[src/rtl/load_store_unit_if.sv]
// Word-wide handshaked data bus between the load/store unit (master) and memory (slave).
// The master holds every request field stable until bus_ack or abort.
interface load_store_unit_if;
   logic        bus_req;
   logic        bus_we;
   logic [31:0] bus_addr;
   logic [31:0] bus_wdata;
   logic [3:0]  bus_be;
   logic        bus_ack;
   logic [31:0] bus_rdata;

   modport master (
      output bus_req, bus_we, bus_addr, bus_wdata, bus_be,
      input  bus_ack, bus_rdata
   );

   modport slave (
      input  bus_req, bus_we, bus_addr, bus_wdata, bus_be,
      output bus_ack, bus_rdata
   );
endinterface

[src/rtl/load_store_unit.sv]
// Load/store unit: turns single-cycle core memory accesses into handshaked word bus transfers,
// with byte-lane steering, load extension, misalignment detection and a bus timeout.
module load_store_unit #(
   parameter int unsigned TIMEOUT = 255
) (
   input  logic                    clk,
   input  logic                    reset,
   input  logic                    MemRead,
   input  logic                    MemWrite,
   input  logic [2:0]              Funct3,
   input  logic [31:0]             Addr,
   input  logic [31:0]             WrData,
   output logic [31:0]             ReadData,
   output logic                    Stall,
   output logic                    AccErr,
   output logic                    BusErr,
   load_store_unit_if.master       bus
);

   localparam logic [1:0] S_IDLE  = 2'd0;
   localparam logic [1:0] S_REQ   = 2'd1;
   localparam logic [1:0] S_DONE  = 2'd2;
   localparam logic [1:0] S_ABORT = 2'd3;

   localparam logic [15:0] CNT_LAST = 16'(TIMEOUT - 1);

   logic [1:0]  state_q, state_d;
   logic [15:0] cnt_q, cnt_d;
   logic        req_q, req_d;
   logic        we_q, we_d;
   logic [31:0] addr_q, addr_d;
   logic [31:0] wdata_q, wdata_d;
   logic [3:0]  be_q, be_d;
   logic [2:0]  f3_q, f3_d;
   logic [1:0]  off_q, off_d;
   logic [31:0] rdata_q, rdata_d;

   logic        acc;
   logic        legal;
   logic [3:0]  lane_be;
   logic [31:0] lane_wdata;

   // Select the addressed byte/half of the bus word and extend it to 32 bits.
   function automatic logic [31:0] load_ext(input logic [2:0]  f3,
                                            input logic [1:0]  off,
                                            input logic [31:0] w);
      logic [7:0]  b;
      logic [15:0] h;
      b = w[{off, 3'b000} +: 8];
      h = off[1] ? w[31:16] : w[15:0];
      case (f3)
         3'b000:  load_ext = {{24{b[7]}}, b};
         3'b001:  load_ext = {{16{h[15]}}, h};
         3'b100:  load_ext = {24'd0, b};
         3'b101:  load_ext = {16'd0, h};
         default: load_ext = w;
      endcase
   endfunction

   assign acc = MemRead | MemWrite;

   // Unsigned loads have no store counterpart; halves and words must be naturally aligned.
   always_comb begin
      legal = 1'b0;
      case (Funct3)
         3'b000:  legal = 1'b1;
         3'b001:  legal = ~Addr[0];
         3'b010:  legal = (Addr[1:0] == 2'b00);
         3'b100:  legal = ~MemWrite;
         3'b101:  legal = ~MemWrite & ~Addr[0];
         default: legal = 1'b0;
      endcase
   end

   always_comb begin
      lane_be    = 4'b1111;
      lane_wdata = WrData;
      case (Funct3[1:0])
         2'b00: begin
            lane_be    = 4'b0001 << Addr[1:0];
            lane_wdata = {4{WrData[7:0]}};
         end
         2'b01: begin
            lane_be    = 4'b0011 << Addr[1:0];
            lane_wdata = {2{WrData[15:0]}};
         end
         default: begin
            lane_be    = 4'b1111;
            lane_wdata = WrData;
         end
      endcase
   end

   always_comb begin
      state_d = state_q;
      cnt_d   = cnt_q;
      req_d   = req_q;
      we_d    = we_q;
      addr_d  = addr_q;
      wdata_d = wdata_q;
      be_d    = be_q;
      f3_d    = f3_q;
      off_d   = off_q;
      rdata_d = rdata_q;
      case (state_q)
         S_IDLE: begin
            if (acc && legal) begin
               req_d   = 1'b1;
               we_d    = MemWrite;
               addr_d  = {Addr[31:2], 2'b00};
               wdata_d = lane_wdata;
               be_d    = lane_be;
               f3_d    = Funct3;
               off_d   = Addr[1:0];
               cnt_d   = 16'd0;
               state_d = S_REQ;
            end else if (acc) begin
               rdata_d = 32'd0;
            end
         end
         S_REQ: begin
            if (bus.bus_ack) begin
               req_d   = 1'b0;
               if (!we_q) rdata_d = load_ext(f3_q, off_q, bus.bus_rdata);
               state_d = S_DONE;
            end else if (cnt_q == CNT_LAST) begin
               req_d   = 1'b0;
               rdata_d = 32'd0;
               state_d = S_ABORT;
            end else begin
               cnt_d = cnt_q + 16'd1;
            end
         end
         S_DONE: begin
            cnt_d   = 16'd0;
            state_d = S_IDLE;
         end
         default: begin
            cnt_d   = 16'd0;
            state_d = S_IDLE;
         end
      endcase
   end

   always_ff @(posedge clk) begin
      if (reset) begin
         state_q <= S_IDLE;
         cnt_q   <= 16'd0;
         req_q   <= 1'b0;
         we_q    <= 1'b0;
         addr_q  <= 32'd0;
         wdata_q <= 32'd0;
         be_q    <= 4'd0;
         f3_q    <= 3'd0;
         off_q   <= 2'd0;
         rdata_q <= 32'd0;
      end else begin
         state_q <= state_d;
         cnt_q   <= cnt_d;
         req_q   <= req_d;
         we_q    <= we_d;
         addr_q  <= addr_d;
         wdata_q <= wdata_d;
         be_q    <= be_d;
         f3_q    <= f3_d;
         off_q   <= off_d;
         rdata_q <= rdata_d;
      end
   end

   // Status outputs decode the state directly so reset silences them in the same cycle.
   always_comb begin
      Stall  = 1'b0;
      AccErr = 1'b0;
      BusErr = 1'b0;
      if (!reset) begin
         case (state_q)
            S_IDLE: begin
               Stall  = acc & legal;
               AccErr = acc & ~legal;
            end
            S_REQ:   Stall  = 1'b1;
            S_ABORT: BusErr = 1'b1;
            default: Stall  = 1'b0;
         endcase
      end
   end

   assign ReadData      = rdata_q;
   assign bus.bus_req   = req_q;
   assign bus.bus_we    = we_q;
   assign bus.bus_addr  = addr_q;
   assign bus.bus_wdata = wdata_q;
   assign bus.bus_be    = be_q;

endmodule

[src/flat_wrapper.sv]
// flat-port wrapper written by rule: the top's interface ports become plain ports
module load_store_unit_flat 
#(
   parameter int unsigned TIMEOUT = 255
)
  (clk, reset, MemRead, MemWrite, Funct3, Addr, WrData, ReadData, Stall, AccErr, BusErr, bus_bus_req, bus_bus_we, bus_bus_addr, bus_bus_wdata, bus_bus_be, bus_bus_ack, bus_bus_rdata);
  load_store_unit_if bus_i ();
  input  logic clk;
  input  logic reset;
  input  logic MemRead;
  input  logic MemWrite;
  input  logic [2:0] Funct3;
  input  logic [31:0] Addr;
  input  logic [31:0] WrData;
  output logic [31:0] ReadData;
  output logic Stall;
  output logic AccErr;
  output logic BusErr;
  output wire logic [$bits(bus_i.bus_req)-1:0] bus_bus_req;
  output wire logic [$bits(bus_i.bus_we)-1:0] bus_bus_we;
  output wire logic [$bits(bus_i.bus_addr)-1:0] bus_bus_addr;
  output wire logic [$bits(bus_i.bus_wdata)-1:0] bus_bus_wdata;
  output wire logic [$bits(bus_i.bus_be)-1:0] bus_bus_be;
  input wire logic [$bits(bus_i.bus_ack)-1:0] bus_bus_ack;
  input wire logic [$bits(bus_i.bus_rdata)-1:0] bus_bus_rdata;
  assign bus_bus_req = bus_i.bus_req;
  assign bus_bus_we = bus_i.bus_we;
  assign bus_bus_addr = bus_i.bus_addr;
  assign bus_bus_wdata = bus_i.bus_wdata;
  assign bus_bus_be = bus_i.bus_be;
  assign bus_i.bus_ack = bus_bus_ack;
  assign bus_i.bus_rdata = bus_bus_rdata;
  load_store_unit #(.TIMEOUT(TIMEOUT)) u_core (.clk(clk), .reset(reset), .MemRead(MemRead), .MemWrite(MemWrite), .Funct3(Funct3), .Addr(Addr), .WrData(WrData), .ReadData(ReadData), .Stall(Stall), .AccErr(AccErr), .BusErr(BusErr), .bus(bus_i));
endmodule
[config.mk]
export PLATFORM = ihp-sg13g2
export DESIGN_NAME = load_store_unit_flat
export DESIGN_NICKNAME = d
export VERILOG_FILES = /design/src/rtl/load_store_unit_if.sv /design/src/rtl/load_store_unit.sv /design/src/flat_wrapper.sv
export SDC_FILE = /design/constraint.sdc
export NUM_CORES = 1
export LEC_CHECK = 0
export ABC_CLOCK_PERIOD_IN_PS = 1400
export BUFFER_PORTS_ARGS = -buffer_cell sg13g2_buf_2
export CORE_MARGIN = 22
export CORE_UTILIZATION = 35
export DETAILED_ROUTE_END_ITERATION = 7
export SLEW_MARGIN = 10
export SYNTH_ARGS = -nofsm -noshare
export SYNTH_HDL_FRONTEND = slang
export SYNTH_SLANG_ARGS = --single-unit
[constraint.sdc]
create_clock -name clk -period 1.4 [get_ports clk]
set_input_delay 0.14 -clock clk [delete_from_list [all_inputs] [get_ports clk]]
set_output_delay 0.14 -clock clk [all_outputs]
set_load 0.05 [all_outputs]
# Word-level counts from Yosys, hierarchy flattened
# Index checks and enable logic that the tools add are counted.
word_totals:
  input_bits: 104
  wordCells: 80
  register_bits: 123
  output_inout_bits: 105
op_classes:
  n_addsub: 1
  eq_ne: 18
  bitwise_logic: 7
  n_reduce_logical: 12
  shifts: 3
  n_mux: 29
op_table:
  columns: ["op", "n"]
  rows:
  - ["$mux W32", 5]
  - ["$pmux W32 S2", 2]
  - ["$pmux W32 S4", 1]
  - ["$mux W16", 4]
  - ["$pmux W16 S2", 1]
  - ["$shiftx A32 B6 Y8", 1]
  - ["$add A16 B1 Y16 const B", 1]
  - ["$eq A16 B8 Y1 const B", 1]
  - ["$eq A3 B3 Y1 const B", 4]
  - ["$mux W1", 8]
  - ["$pmux W4 S2", 1]
  - ["$eq A3 B1 Y1 const B", 2]
  - ["$logic_not A2 Y1", 3]
  - ["$logic_not A3 Y1", 2]
  - ["$mux W2", 3]
  - ["$ne A2 B2 Y1 const B", 3]
  - ["$reduce_and A3 Y1", 2]
  - ["$pmux W1 S5", 1]
  - ["$reduce_and A5 Y1", 1]
  - ["$eq A2 B1 Y1 const B", 2]
  - ["$ne A2 B1 Y1 const B", 2]
  - ["$pmux W1 S2", 2]
  - ["$pmux W2 S2", 1]
  - ["$reduce_and A2 Y1", 2]
  - ["other kinds (11)", 15]

# Longest topological paths before layout
# Gate-level depths: netlist (run 1).
logic_depth:
  word_depth: 7
  ltp_mapped: 9
  ltp_nobuf: 6

# Worst setup path after synthesis (run 1)
# OpenSTA, ideal clock, no wires.
synth_timing:
  kind: "register -> register"
  from: "register u_core.cnt_q[0]"
  to: "register u_core.rdata_q[14], in the netlist u_core.ReadData[14]"
  arrival_time_ps: 1177
  period_less_slack_ps: 1296
  path_slack_ps: 104
  setup_time_ps: 119
  path_buffers: 3
  stages_incl_launch_ff: 10
  required_time_ps: 1281
  cell_sequence: "dfrbpq_1 > buf_4 > or4_1 > nor4_2 > a21oi_2 > a221oi_1 > nor2_1 > buf_4 > buf_8 > a21o_1"
synth_between:
  elab_chain_cells: 3
synth_rtl:
  columns: ["item", "line_no", "text"]
  rows:
  - ["start, declared", "load_store_unit.sv:28", "logic [15:0] cnt_q, cnt_d;"]
  - ["start signal, assigned", "load_store_unit.sv:159", "cnt_q <= cnt_d;"]
  - ["$eq A16 B8 Y1", "load_store_unit.sv:126", "end else if (cnt_q == CNT_LAST) begin"]
  - ["$ne A3 B2 Y1 (no source line)", null, null]
  - ["$reduce_and A5 Y1 (no source line)", null, null]
  - ["end signal, assigned", "load_store_unit.sv:167", "rdata_q <= rdata_d;"]
  - ["end, declared", "load_store_unit.sv:36", "logic [31:0] rdata_q, rdata_d;"]
# No other way between the ends.
# A chain may end at the register's enable or synchronous reset.

# Worst setup path in the final report (run 1)
layout_timing:
  from: "register u_core.cnt_q[15]"
  to: "register u_core.rdata_q[25], in the netlist u_core.ReadData[25]"
# The elaborated chain is that of the path after synthesis.

==> results of run 1 <==
-- cell type report --
class | instances | area share, %
clock buffer | 49 | 8.819
clock inverter | 5 | 0.1596
inverter | 16 | 0.5213
multi-input combinational | 523 | 28.90
sequential | 123 | 35.36
tie | 125 | 5.319
timing repair buffer | 350 | 20.91
-- repair_timing --
item / in CTS / in global routing
resized for setup: 1 / 12
endpoints found under the hold margin: 47 / 0
hold buffers: 47 / 0
pin swaps: 1 / 4
setup buffers: 0 / 4
endpoints found under the setup margin: 1 / 26
-- Yosys cell counts --
master / number / area share (%)
sg13g2_nand2_1: 139 / 8.7
sg13g2_dfrbpq_1: 123 / 52
sg13g2_a21oi_1: 110 / 8.6
sg13g2_nor2_1: 57 / 3.6
sg13g2_buf_1: 48 / 3.0
sg13g2_a21o_1: 39 / 4.3
sg13g2_nor3_1: 34 / 2.7
sg13g2_o21ai_1: 29 / 2.3
sg13g2_mux2_1: 24 / 3.7
sg13g2_nor2b_1: 23 / 1.8
sg13g2_a22oi_1: 17 / 1.6
sg13g2_inv_1: 15 / 0.70
sg13g2_nand3_1: 10 / 0.78
sg13g2_buf_2: 8 / 0.62
sg13g2_a221oi_1: 6 / 0.75
sg13g2_and2_1: 5 / 0.39
sg13g2_or3_1: 5 / 0.55
sg13g2_buf_8: 4 / 0.81
sg13g2_or2_1: 4 / 0.31
sg13g2_nand2b_1: 3 / 0.23
sg13g2_nand3b_1: 3 / 0.33
sg13g2_nand4_1: 3 / 0.28
sg13g2_buf_4: 2 / 0.25
sg13g2_nor4_2: 2 / 0.37
sg13g2_xnor2_1: 2 / 0.25
sg13g2_a21oi_2: 1 / 0.12
sg13g2_and2_2: 1 / 0.094
sg13g2_and3_1: 1 / 0.11
sg13g2_and4_2: 1 / 0.14
sg13g2_buf_16: 1 / 0.39
sg13g2_inv_2: 1 / 0.062
sg13g2_nor2_2: 1 / 0.094
sg13g2_nor4_1: 1 / 0.094
sg13g2_or2_2: 1 / 0.094
sg13g2_or4_1: 1 / 0.12
sg13g2_tiehi: 1 / 0.062
sg13g2_tielo: 1 / 0.062
-- per-layer routing --
layer	track usage [%]	up-vias
Metal1	-	3382
Metal2	18.02	2806
Metal3	13.74	55
Metal4	0	0
Metal5	0	-
-- metrics by stage --
stage	cell area, um^2	hold slack, ns	instances	utilization (%)
global route	17060	0.002197	1191	51.67
floorplan	12520	0.2458	850	-
global placement	14640	0.2817	1086	44.35
finish	17060	0.03526	1191	51.67
detailed placement	14640	0.2885	1086	44.35
CTS	16950	0.01436	1187	51.36
-- registers in the layout (all words and copies together) (netlist names) --
| name | count |
|---|---|
| u_core.off_q | 2 |
| u_core.ReadData | 32 |
| u_core.bus.bus_req | 1 |
| u_core.cnt_q | 16 |
| u_core.bus.bus_be | 4 |
| u_core.bus.bus_we | 1 |
| u_core.state_q | 2 |
| u_core.bus.bus_wdata | 32 |
| u_core.bus.bus_addr | 30 |
| u_core.f3_q | 3 |
-- worst max path at each step --
stage	start	end	slack (ns)	cells past startpoint
detailed placement	u_core.cnt_q[15]	u_core.ReadData[23]	0.009	8
global route	u_core.cnt_q[0]	u_core.ReadData[22]	-0.06	8
global placement	u_core.cnt_q[15]	u_core.ReadData[18]	0.04	8
finish	u_core.cnt_q[15]	u_core.ReadData[25]	0.05	8
CTS	u_core.cnt_q[15]	u_core.ReadData[23]	0.009	8
floorplan	u_core.cnt_q[0]	u_core.ReadData[14]	0.10	9
-- worst max-delay path: cells and delay by family (launching register included) --
family          cells  cell delay (ns)
flops               1             0.18
compound gates      3             0.42
simple gates        3             0.44
buf+inv             2             0.19
-- power by group through the flow --
stage / Sequential [W] / Clock (W) / Combinational, W
after floorplan: 0.00532 / 0 / 0.000501
after global placement: 0.00509 / 0 / 0.00117
after detailed placement: 0.00509 / 0 / 0.00118
after CTS: 0.00505 / 0.00483 / 0.00126
after global routing: 0.00507 / 0.00502 / 0.00139
final: 0.00505 / 0.00474 / 0.00129
-- cells by family (layout without fill, tap and decap cells) --
| kind of cell | count (synthesis) | count (layout) | synth area share, % |
|---|---|---|---|
| compound gates | 202 | 202 | 17.56 |
| xor+xnor | 2 | 2 | 0.2496 |
| buf+inv | 79 | 420 | 5.835 |
| flops | 123 | 123 | 51.81 |
| mux | 24 | 24 | 3.744 |
| other cells | 2 | 125 | 0.1248 |
| simple gates | 295 | 295 | 20.67 |
==> results.md, run 1 <==
Min path:
- The depth of the worst hold-timing path is 3.
- The startpoint identified for the worst hold timing path is bus_bus_ack.
- The kind of path behind the tightest hold check is input port to register.
- For hold timing, the worst endpoint is u_core.state_q[0].

Finish:
- The filler cells instantiated in the layout total ~1,900.
- In the final design database the tool counted 1,292 nets.
- The most frequent standard cell in the layout excluding fill and tap cells is sg13g2_buf_2.
- Summing all multi-input logic gate instances after layout gives 4930 um^2.
- The area taken by flip-flops and latches is about 6000 um^2.
- The number of antenna diodes in the final layout is 0.
- The area growth from synthesis to final layout is 46.65%.
- The post-route netlist has 25.02% of its cells at a drive strength greater than 1.
- The library cells used most frequently in the layout, excluding fill and tap cells, are sg13g2_buf_2 (218), sg13g2_nand2_1 (138), sg13g2_tiehi (123), sg13g2_dfrbpq_1 (120), sg13g2_a21oi_1 (110).

CTS:
- No sink is reached through more buffers than the 3 on the longest clock path.
- The clock transition at the register clock pins on the worst setup and hold paths after CTS is 0.02 ns.
- The tree is rooted in a sg13g2_buf_8.
- The clock reaches the later pin of the worst-skew pair after between 0.3 and 0.4 ns.
- The clock tree synthesis step divided the H-tree into 5 levels.
- For this design, the sink count on the clock tree is approximately 120.
- TritonCTS built the clock tree.
- In this run, CTS created clock tree buffers numbering a little under 50.

Logic synthesis:
- For this run, the number of Yosys warnings is 1.
- Synthesis produced a netlist whose cell count is a little over 700.
- The distinct cell type count after synthesis is 37.
- Averaged over all synthesized cells, the footprint is between 15 and 20 um^2.
- The synthesized cell area is around 12,000 um^2.
- The total of flip-flops plus latches after synthesis is around 120.
- After synthesis, flip-flops and latches occupy around half of the total area.

Detailed routing:
- The length of the first detailed-routing pass in iterations is 4.
- The count of nets left with antenna violations once routing finished came out at 0.
- The detailed-routed wire length on Metal4 is 213 um.
- Wires add up to 30,550 um.
- The initial detailed-routing violation count is ~290.
- The via count normalized by instance count is about 5.2.
- Wire segments on Metal3 add up to roughly 15,000 um in the final route.
- The average wire length per cell after detail routing is 25.65 um.
- In the routed design, unresolved DRC markers number 0.
- After detailed routing, the wire length on Metal2 is 15,490 um.
- The highest layer used for signal routing is Metal4.
- Summing over every cut layer, the via total after detailed routing is 6,243.

Timing:
- The max-slew violation count is 0.
- The final total negative setup slack is 0 ns.
- The fraction of the cycle the final worst path needs is a little over nine tenths.
- The largest clock skew in the final design is between 0.009 and 0.01 ns.
- The worst path in the final design needs a cycle of 1.350 ns, including I/O delays and setup.
- Derived from the worst setup path, the maximum achievable clock frequency is 740.9 MHz.
- The number of hold-slack violations in the final timing report was 0.
- The max-fanout violation count came to 1.
- The worst pin sits at a relative slew slack of 87.73%.
- For the pin with the worst max-slew slack, the measured transition is a little over 0.3 ns.
- The slack of the critical path is ~0.050 ns.
- The count of endpoints failing setup in the final report is 0.
- Setup repair after global routing could not meet its margin everywhere.

Setup path:
- The worst setup path is of the register to register kind.
- In this run the register-to-register setup slack is just over 0.05 ns.
- For this design, the slowest cell found on the critical path is sg13g2_or4_1.
- Walking the worst path, the cells encountered are or4_1, nor4_2, a21oi_2, a221oi_1, nor2_1, buf_8, buf_8, a21o_1.
- The delay of the slowest cell on the worst path is roughly 0.21 ns.
- The maximum fanout count along the critical path is 8.
- Measured in cells, the most critical reg-to-reg path has a length of 8.
- The worst setup path is launched from a register.
- The cell occurring most often along the worst timing path is sg13g2_buf_8.
- The reg-to-reg startpoint is u_core.cnt_q[15].
- The sort of element at the end of the critical path is a register.
- The worst endpoint required time is about 1.7 ns.
- At the worst endpoint, the arrival time is around 1.6 ns.
- The worst flop-to-flop path endpoint is u_core.ReadData[25].

Job:
- Across the run, the number of max-cap violations was 0.

Pwr:
- The clock share of power is 42.8%.
- Total power for the finished layout comes to approximately 0.011 W.
- Combinational logic burns approximately an eighth of the power.
- The portion of total power attributed to sequential cells is a little under half.
- The maximum vdd ir drop is 31,610 uV.
- Summed over all cells, the static leakage comes to ~1100 nW.
- The internal power of the cells totals 0.008884 W.
- The net load switching power is about 0.0022 W.
- The total power per unit cell area is 650.2 nW/um^2.
- In this run switching power makes up about 20% of total power.

GRT:
- The initial antenna violation count is 0.
- The overall global routing resource usage is 7.842%.
- The leftover overflow at the end of global routing is 0.
- The global-route wire length before repair is ~46,000 um.
- The number of global-route vias before repair was between 6,000 and 7,000.
- The largest net degree at the start of global routing is 17.

Floorplanning:
- The die covers approximately 51,000 um^2.
- From bottom edge to top edge, the die measures 226.3 um.
- In this run the core area contains between 40 and 50 standard-cell rows.
- The number of tap cells added at floorplan is 0.
- The effective utilization at floorplan is 35.24%.
- The core region is roughly 33,000 um^2.
- For this design the top-level I/O count stands at roughly 210.
- The chip width is 226.3 um.

Placement:
- After legalization and detailed placement, the total HPWL measured approximately 24,000 um.
- Timing analysis after detailed placement gives a worst setup slack of roughly 0.0092 ns.
- The number of buffers inserted by port buffering is around 210.
- At the end of routability-driven placement, the weighted congestion stood at 0.6206.

Status:
- The run finished, with violations left.
- The final reports fail on max-fanout violations.
Note: power is estimated with default switching activity, not from simulation.
==> run 2, diff against run 1 <==
- ABC_AREA: default -> 1
==> results.md, run 2 <==
Setup path:
- The signal on the critical path passes through buf_8, nand2_2, nor2_2, nand3_1, nor3_2, nand3_1, nor2b_2, nand2_2, nor2b_2, nand2_1, nor2b_1.
- The number of cells on the worst reg-to-reg path came to 11 (+3).
- The slowest stage of the critical path is the sg13g2_dfrbpq_2 cell.
- The maximum fanout count along the critical path is 4 (-4).
- The sort of element at the end of the critical path is a register.
- The class of the most critical setup path is register to register.
- The delay of the slowest cell on the worst path is 0.19 ns (-0.02 ns).
- The slack of the worst reg-to-reg path is 0.04 ns (about the same).
- The buffering stage count on the worst path with inverters included is 1 (-1).
- The worst endpoint required time is 1.65 ns (about the same).
- In this run the critical register-to-register path is captured at u_core.cnt_q[15].
- The arrival time at the worst endpoint came to 1.61 ns (about the same).
- The reg-to-reg startpoint is u_core.cnt_q[0].
- Among cell families on the critical path, the largest total delay comes from simple AND/OR/NAND/NOR gates.
- STA classifies the critical path startpoint as a register.

Finish:
- Compared with the post-synthesis result, the final layout area differs by 48.90%.
- The library cell used most frequently in the layout, excluding fill and tap cells, is sg13g2_buf_2.
- The final antenna diode count came to 0 (unchanged).
- The number of nets in the layout came to 1,356 (+5.0%).
- Leaving out fill and tap cells, the most frequent cells in the layout are sg13g2_buf_2 (218), sg13g2_tiehi (123), sg13g2_dfrbpq_1 (116), sg13g2_a21oi_1 (109), sg13g2_nand2_1 (99).
- The post-route non-filler standard cell count was 1,255 (+5.4%).
- The ratio of cells with drive above 1 in the final layout is 27.01% (+2.0 points).
- The filler cell count in the final layout is 1,841 (-2.3%).
- The utilization after layout is 53.44% (+1.8 points).
- The area taken by multi-input logic gates was 4614 um^2 (-6.4%).
- The area taken by flip-flops and latches is 6038 um^2 (+0.12%).

Timing:
- The max-fanout violation count is 1 (unchanged).
- The slew at the pin closest to its max-slew limit is 0.1997 ns (-0.1079 ns).
- The largest clock skew in the final design was 0.008206 ns (-0.001468 ns).
- The relative slew slack was 92.04% (+4.3 points).
- The maximum clock rate is 736.0 MHz (-0.67%).
- The final period demand of the worst path is 1.359 ns (+0.009116 ns).
- The slack of the critical path came to 0.04123 ns (-0.009116 ns).
- Setup repair after global routing could not meet its margin everywhere.
- The max-slew violation count is 0 (unchanged).
- The count of endpoints failing setup in the final report came to 0 (unchanged).
- The number of hold-slack violations in the final timing report was 0 (unchanged).
- The fraction of the cycle the final worst path needs is 97.06% (+0.65 points).

Floorplanning:
- The die area came to 51,100 um^2 (-0.22%).
- The I/O pin total is 209 (unchanged).
- The area of the core is 32,320 um^2 (-2.1%).
- The chip width was 226.0 um (-0.11%).
- The number of tap cells added at floorplan was 0 (unchanged).
- The effective utilization at floorplan is 35.89% (+0.65 points).
- The total number of placement rows came to 47 (-2.1%).
- The overall die height came to 226.0 um (-0.11%).

Min path:
- The sink of the worst hold path is u_core.bus.bus_wdata[23].
- In this run the most critical hold path is launched from WrData[23].
- The worst hold path belongs to the class input port to register.
- The depth of the worst hold-timing path is 3 (unchanged).

Logic synthesis:
- In the synthesized netlist the dominant register cell turns out to be sg13g2_dfrbpq_1.
- By area the synthesized netlist is led by sg13g2_dfrbpq_1 (52%), sg13g2_a21oi_1 (8.6%), sg13g2_nand2_1 (6.4%).
- The count of synthesis-stage warnings from yosys is 1 (unchanged).
- The synthesized cell area is 11,600 um^2 (-0.27%).
- The distinct cell type count after synthesis came to 32 (-14%).
- The portion of the post-synthesis area used by sequential elements is 51.95% (+0.14 points).
- After synthesis, the most frequently instantiated cells are sg13g2_dfrbpq_1 (123), sg13g2_a21oi_1 (110), sg13g2_nand2_1 (102), sg13g2_inv_1 (78), sg13g2_o21ai_1 (76).
- The biggest area contributor in the post-synthesis netlist is sg13g2_dfrbpq_1.
- The average cell area after synthesis was 15.18 um^2 (-5.1%).
- The synthesized instance count is 764 (+5.1%).
- The total of flip-flops plus latches after synthesis is 123 (unchanged).
- The area share of the largest cell type after synthesis came to 51.95% (+0.14 points).
- sg13g2_dfrbpq_1 is the most common cell in the netlist.

Status:
- The checks that failed: max-fanout violations.
- The run finished, with violations left.

Placement:
- The global placer's final weighted congestion came to 0.6064 (-2.3%).
- The number of buffers inserted by port buffering came to 206 (unchanged).
- The cell count after placement is 1,138 (+4.8%).
- The post-placement worst setup slack is -0.03889 ns (-0.04807 ns).
- The sum of net half-perimeters after detailed placement came to 24,140 um (about the same).

Detailed routing:
- The final antenna-violating net count came to 0 (unchanged).
- The via count normalized by instance count is 5.246 (about the same).
- The length of the first detailed-routing pass in iterations is 5 (+1).
- The initial detailed-routing violation count was 329 (+14%).
- The via count was 6,584 (+5.5%).
- The DRC violations left was 0 (unchanged).
- The average wire length per cell after detail routing is 24.47 um (-4.6%).
- The routed wire length came to 30,700 um (+0.49%).

GRT:
- The overall global routing resource usage is 8.058% (+0.22 points).
- The largest net degree at the start of global routing was 17 (unchanged).
- The global-route wire length before repair is 46,820 um (+2.8%).
- The number of global-route vias before repair is 6,936 (+4.4%).
- The leftover overflow at the end of global routing came to 0 (unchanged).
- The initial antenna violation count is 0 (unchanged).

CTS:
- The cell sitting at the root of the clock tree is a sg13g2_buf_8.
- The total clock sinks was 123 (unchanged).
- TritonCTS built the clock tree.
- The number of buffers on the longest clock path was 3 (unchanged).
- The clock transition at the register clock pins on the worst setup and hold paths after CTS is 0.02 ns (about the same).
- The total clock buffers created by CTS is 49 (unchanged).
- The total number of H-tree levels was 5 (unchanged).
- The later-pin clock latency in the skew report came to 0.37 ns (about the same).

Pwr:
- The standby leakage power is 1061 nW (-4.8%).
- The total power per unit cell area came to 664.8 nW/um^2 (+2.2%).
- The maximum vdd ir drop was 7691 uV (-76%).

Job:
- The number of violations of the max-capacitance limit was 0 (unchanged).
-- run 2: changes by cell type after synthesis, moves of 13 or more --
cell,delta
sg13g2_nand2_2,+19
sg13g2_a21o_1,-38
sg13g2_o21ai_1,+47
sg13g2_buf_1,-20
sg13g2_nor2b_1,-13
sg13g2_inv_1,+63
sg13g2_nand2_1,-37
sg13g2_nand3_1,+28
sg13g2_nor3_1,-17
sg13g2_mux2_1,-14
-- run 2: worst register-to-register path, stage delays in order (launching register included) --
cell and delay, ns:
sg13g2_dfrbpq_2 0.19, sg13g2_buf_8 0.08, sg13g2_nand2_2 0.07, sg13g2_nor2_2 0.10, sg13g2_nand3_1 0.14, sg13g2_nor3_2 0.15, sg13g2_nand3_1 0.14, sg13g2_nor2b_2 0.09
sg13g2_nand2_2 0.08, sg13g2_nor2b_2 0.07, sg13g2_nand2_1 0.05, sg13g2_nor2b_1 0.07
-- run 2: per-stage QoR --
stage	total power (W)	setup TNS [ns]	instance area [um^2]	hold slack [ns]
floorplan	0.006111	0	12490	0.2499
global placement	0.006614	-0.02535	14650	0.2746
detailed placement	0.006626	-0.2198	14650	0.2772
CTS	0.01147	0	16940	0.00009154
global route	0.01191	-0.06282	17270	0.0007689
finish	0.01148	0	17270	0.02866
-- run 2: area by class of cell --
class,instances,area share [%]
clock buffers,49,8.709
clock inverters,5,0.1576
inverters,82,2.710
multi-input cells,503,26.71
flip-flops and latches,123,34.96
tie cells,125,5.253
repair buffers,368,21.49
-- run 2: where the power goes --
group	switching, W	internal (W)
Clock	0.00134	0.00339
Sequential	0.0000790	0.00506
Combinational	0.00103	0.000579
Total	0.00245	0.00903
-- run 2: cells by family after synthesis --
family	count (synthesis)	synth area share (%)
AO/OA/AOI/OAI	219	17.90
buffers and inverters	136	8.635
flip-flops	123	51.95
multiplexers	10	1.564
other	2	0.1251
AND/OR/NAND/NOR	274	19.82
-- run 2: worst max path at each step --
stage	end	cells after the start	slack, ns	start
5_1_grt	u_core.cnt_q[15]	11	-0.03	u_core.cnt_q[0]
3_5_place_dp	u_core.ReadData[11]	11	-0.04	Funct3[0]
2_1_floorplan	u_core.ReadData[7]	11	0.22	u_core.cnt_q[3]
3_3_place_gp	u_core.ReadData[11]	11	-0.01	Funct3[0]
6_report	u_core.cnt_q[15]	11	0.04	u_core.cnt_q[0]
4_1_cts	AccErr	4	0.0006	u_core.state_q[1]
-- run 2: per-layer routing --
layer   track usage (%)  up-vias  wire, um  share of wire (%)
Metal1                -     3497         -                  -
Metal2            19.40     2971     15740                 51
Metal3            13.28      116     14220                 46
Metal4           0.1986        0       746                2.4
Metal5                0        -         0                  0
-- run 2: what timing repair did --
| action | CTS | global route |
|---|---|---|
| pin swaps | 0 | 12 |
| endpoints found under the hold margin | 47 | 3 |
| setup buffers | 1 | 13 |
| setup endpoints to repair | 7 | 38 |
| resized for setup | 0 | 40 |
| hold buffers | 46 | 3 |
==> run 3, diff against run 2 <==
- CORE_MARGIN: 22 -> 24
- PLACE_DENSITY: default -> 0.67
==> results.md, run 3 (synthesis gave the netlist of run 2 again) <==
Setup path:
- The startpoint kind of the worst setup timing path is a register.
- The reg-to-reg startpoint is u_core.cnt_q[0].
- The class of the most critical setup path is register to register.
- The maximum fanout count along the critical path is 4 (unchanged).
- The worst flop-to-flop path endpoint is u_core.cnt_q[15].
- The worst endpoint required time is 1.65 ns (about the same).
- The number of cells on the worst reg-to-reg path was 11 (unchanged).
- The sort of element at the end of the critical path is a register.
- The arrival time at the worst endpoint is 1.57 ns (-0.04 ns).
- The slack of the worst reg-to-reg path is 0.08 ns (+0.04 ns).
- The endpoint of the worst setup timing path is u_core.cnt_q[15].
- The start point of the critical path is u_core.cnt_q[0].

Timing:
- The final total negative setup slack came to 0 ns (unchanged).
- The number of hold-slack violations in the final timing report is 0 (unchanged).
- The maximum clock rate was 756.9 MHz (+2.8%).
- The max-slew violation count is 0 (unchanged).
- The relative slew slack is 89.31% (-2.7 points).
- The fraction of the cycle the final worst path needs is 94.37% (-2.7 points).
- The max-fanout violation count is 1 (unchanged).
- The slew at the pin closest to its max-slew limit is 0.2681 ns (+0.06841 ns).
- The final period demand of the worst path is 1.321 ns (-0.03762 ns).
- The largest clock skew in the final design is 0.005469 ns (-0.002737 ns).
- Setup repair after global routing could not meet its margin everywhere.
- The count of endpoints failing setup in the final report is 0 (unchanged).

Pwr:
- The total power is 0.01147 W (about the same).
- The portion of total power attributed to sequential cells is 44.8% (about the same).
- The clock share of power is 41.3% (about the same).
- The net load switching power is 0.002456 W (+0.19%).
- The total power per unit cell area is 669.6 nW/um^2 (+0.73%).
- The internal cell power was 0.009016 W (-0.14%).
- The net switching share of the total power is 21.41% (+0.056 points).
- The power share of the combinational group was 13.9% (about the same).
- The standby leakage power is 1073 nW (+1.1%).
- The maximum vdd ir drop is 8436 uV (+9.7%).

GRT:
- The global-route wire length before repair is 46,260 um (-1.2%).
- The largest net degree at the start of global routing is 17 (unchanged).
- The leftover overflow at the end of global routing is 0 (unchanged).
- The number of global-route vias before repair is 6,782 (-2.2%).
- The initial antenna violation count is 0 (unchanged).
- The overall global routing resource usage is 7.793% (-0.27 points).

Floorplanning:
- The overall die height is 230.0 um (+1.8%).
- The chip width was 230.0 um (+1.8%).
- The area of the core is 32,320 um^2 (unchanged).
- The effective utilization at floorplan was 35.89% (unchanged).
- The total number of placement rows is 47 (unchanged).
- The die area is 52,920 um^2 (+3.6%).
- The I/O pin total is 209 (unchanged).
- The number of tap cells added at floorplan is 0 (unchanged).

Detailed routing:
- The routed wire length is 31,410 um (+2.3%).
- The length of routed Metal3 wiring is 15,180 um (+6.7%).
- The DRC violations left is 0 (unchanged).
- The via count is 6,495 (-1.4%).
- The highest layer used for signal routing is Metal5.
- The length of the first detailed-routing pass in iterations is 4 (-1).
- The via count normalized by instance count came to 5.204 (-0.80%).
- The initial detailed-routing violation count is 308 (-6.4%).
- The detailed-routed wire length on Metal4 is 451 um (-40%).
- The final antenna-violating net count was 0 (unchanged).
- The detailed-routing wirelength on Metal2 is 15,770 um (+0.24%).
- The average wire length per cell after detail routing is 25.17 um (+2.9%).

Job:
- The number of violations of the max-capacitance limit is 0 (unchanged).

Placement:
- The sum of net half-perimeters after detailed placement is 24,790 um (+2.7%).
- The number of buffers inserted by port buffering is 206 (unchanged).
- The global placer's final weighted congestion is 0.5980 (-1.4%).
- The cell count after placement is 1,139 (+0.088%).
- The area after detailed placement is 14,670 um^2 (+0.11%).

Finish:
- The final antenna diode count came to 0 (unchanged).
- The post-route non-filler standard cell count is 1,248 (-0.56%).
- In the layout the commonest cells are sg13g2_buf_2 (219), sg13g2_tiehi (123), sg13g2_dfrbpq_1 (122), sg13g2_a21oi_1 (110), sg13g2_nand2_1 (102).
- The area taken by flip-flops and latches is 6027 um^2 (-0.18%).
- The cell area after layout is 17,130 um^2 (-0.80%).
- The filler cell count in the final layout is 1,821 (-1.1%).
- The ratio of cells with drive above 1 in the final layout was 26.12% (-0.89 points).
- The number of nets in the layout came to 1,349 (-0.52%).
- The utilization after layout was 53.01% (-0.43 points).
- Relative to the synthesized area, the layout overhead comes to 47.71%.
- The most frequent standard cell in the layout excluding fill and tap cells is sg13g2_buf_2.
- The area taken by multi-input logic gates is 4580 um^2 (-0.75%).

Status:
- The run finished, with violations left.
- The checks that failed: max-fanout violations.

CTS:
- TritonCTS built the clock tree.
- The total number of H-tree levels came to 5 (unchanged).
- The total clock sinks is 123 (unchanged).
- The number of buffers on the longest clock path is 3 (unchanged).
- The total clock buffers created by CTS is 49 (unchanged).
- The clock transition at the register clock pins on the worst setup and hold paths after CTS was 0.02 ns (about the same).
- The later-pin clock latency in the skew report is 0.37 ns (about the same).
- CTS placed an instance of sg13g2_buf_8 at the clock tree root.

Min path:
- In this run the worst hold path is classified as input port to register.
run 3: cell count changes in the layout (fill, tap and decap cells not counted), moves of 3 or more:
cell / before / now
sg13g2_nand2_1: 99 / 102
sg13g2_buf_8: 44 / 39
sg13g2_nor2b_2: 5 / 2
sg13g2_dfrbpq_2: 7 / 1
sg13g2_buf_1: 87 / 78
sg13g2_dfrbpq_1: 116 / 122
sg13g2_buf_4: 3 / 9
sg13g2_nor2b_1: 7 / 10
sg13g2_nand2_2: 22 / 19
run 3: area by class of cell:
class                      count  share of cell area, %
sequential                   123                  35.18
multi-input combinational    503                  26.73
timing repair buffer         361                  21.16
clock buffer                  49                  8.779
tie                          125                  5.295
inverter                      82                  2.700
clock inverter                 5                 0.1588
run 3: power groups by stage:
| stage | clock network [W] | logic, W | registers (W) |
|---|---|---|---|
| finish | 0.00474 | 0.00159 | 0.00514 |
| global route | 0.00501 | 0.00173 | 0.00515 |
| CTS | 0.00482 | 0.00155 | 0.00514 |
| detailed placement | 0 | 0.00146 | 0.00517 |
| global placement | 0 | 0.00146 | 0.00517 |
| floorplan | 0 | 0.000632 | 0.00548 |
run 3: worst min path at each step:
stage,from,endpoint,slack (ns),cells past startpoint
floorplan,Addr[1],u_core.off_q[1],0.25,2
global placement,u_core.bus.bus_addr[2],u_core.bus.bus_addr[2],0.27,2
detailed placement,u_core.bus.bus_addr[2],u_core.bus.bus_addr[2],0.28,2
CTS,WrData[3],u_core.bus.bus_wdata[3],0.004,3
global route,WrData[2],u_core.bus.bus_wdata[2],0.002,3
finish,WrData[1],u_core.bus.bus_wdata[1],0.02,3
run 3: metrics by stage:
stage | worst slack, ns | hold WS (ns)
floorplan | 0.2199 | 0.2499
global placement | 0.02668 | 0.2744
detailed placement | 0.01120 | 0.2777
CTS | 0.01962 | 0.003684
global route | -0.03574 | 0.001945
finish | 0.07885 | 0.02285
run 3: worst max-delay path, stage by stage, from the launching register on:
cell,delay [ns]
sg13g2_dfrbpq_2,0.20
sg13g2_buf_8,0.08
sg13g2_nand2_2,0.07
sg13g2_nor2_2,0.10
sg13g2_nand3_1,0.14
sg13g2_nor3_2,0.14
sg13g2_nand3_1,0.14
sg13g2_nor2b_2,0.09
sg13g2_nand2_2,0.06
sg13g2_nor2b_2,0.07
sg13g2_nand2_1,0.06
sg13g2_nor2b_1,0.07
run 3: metal layers:
metal	GRT usage, %	vias up
Metal3	13.67	87
Metal5	0	-
Metal2	17.90	2917
Metal4	0	2
Metal1	-	3489
run 3: timing repair:
action | in CTS | in global routing
setup endpoints to repair | 0 | 42
endpoints found under the hold margin | 49 | 0
hold buffers | 49 | 0
setup buffers | 0 | 6
resized for setup | 0 | 19
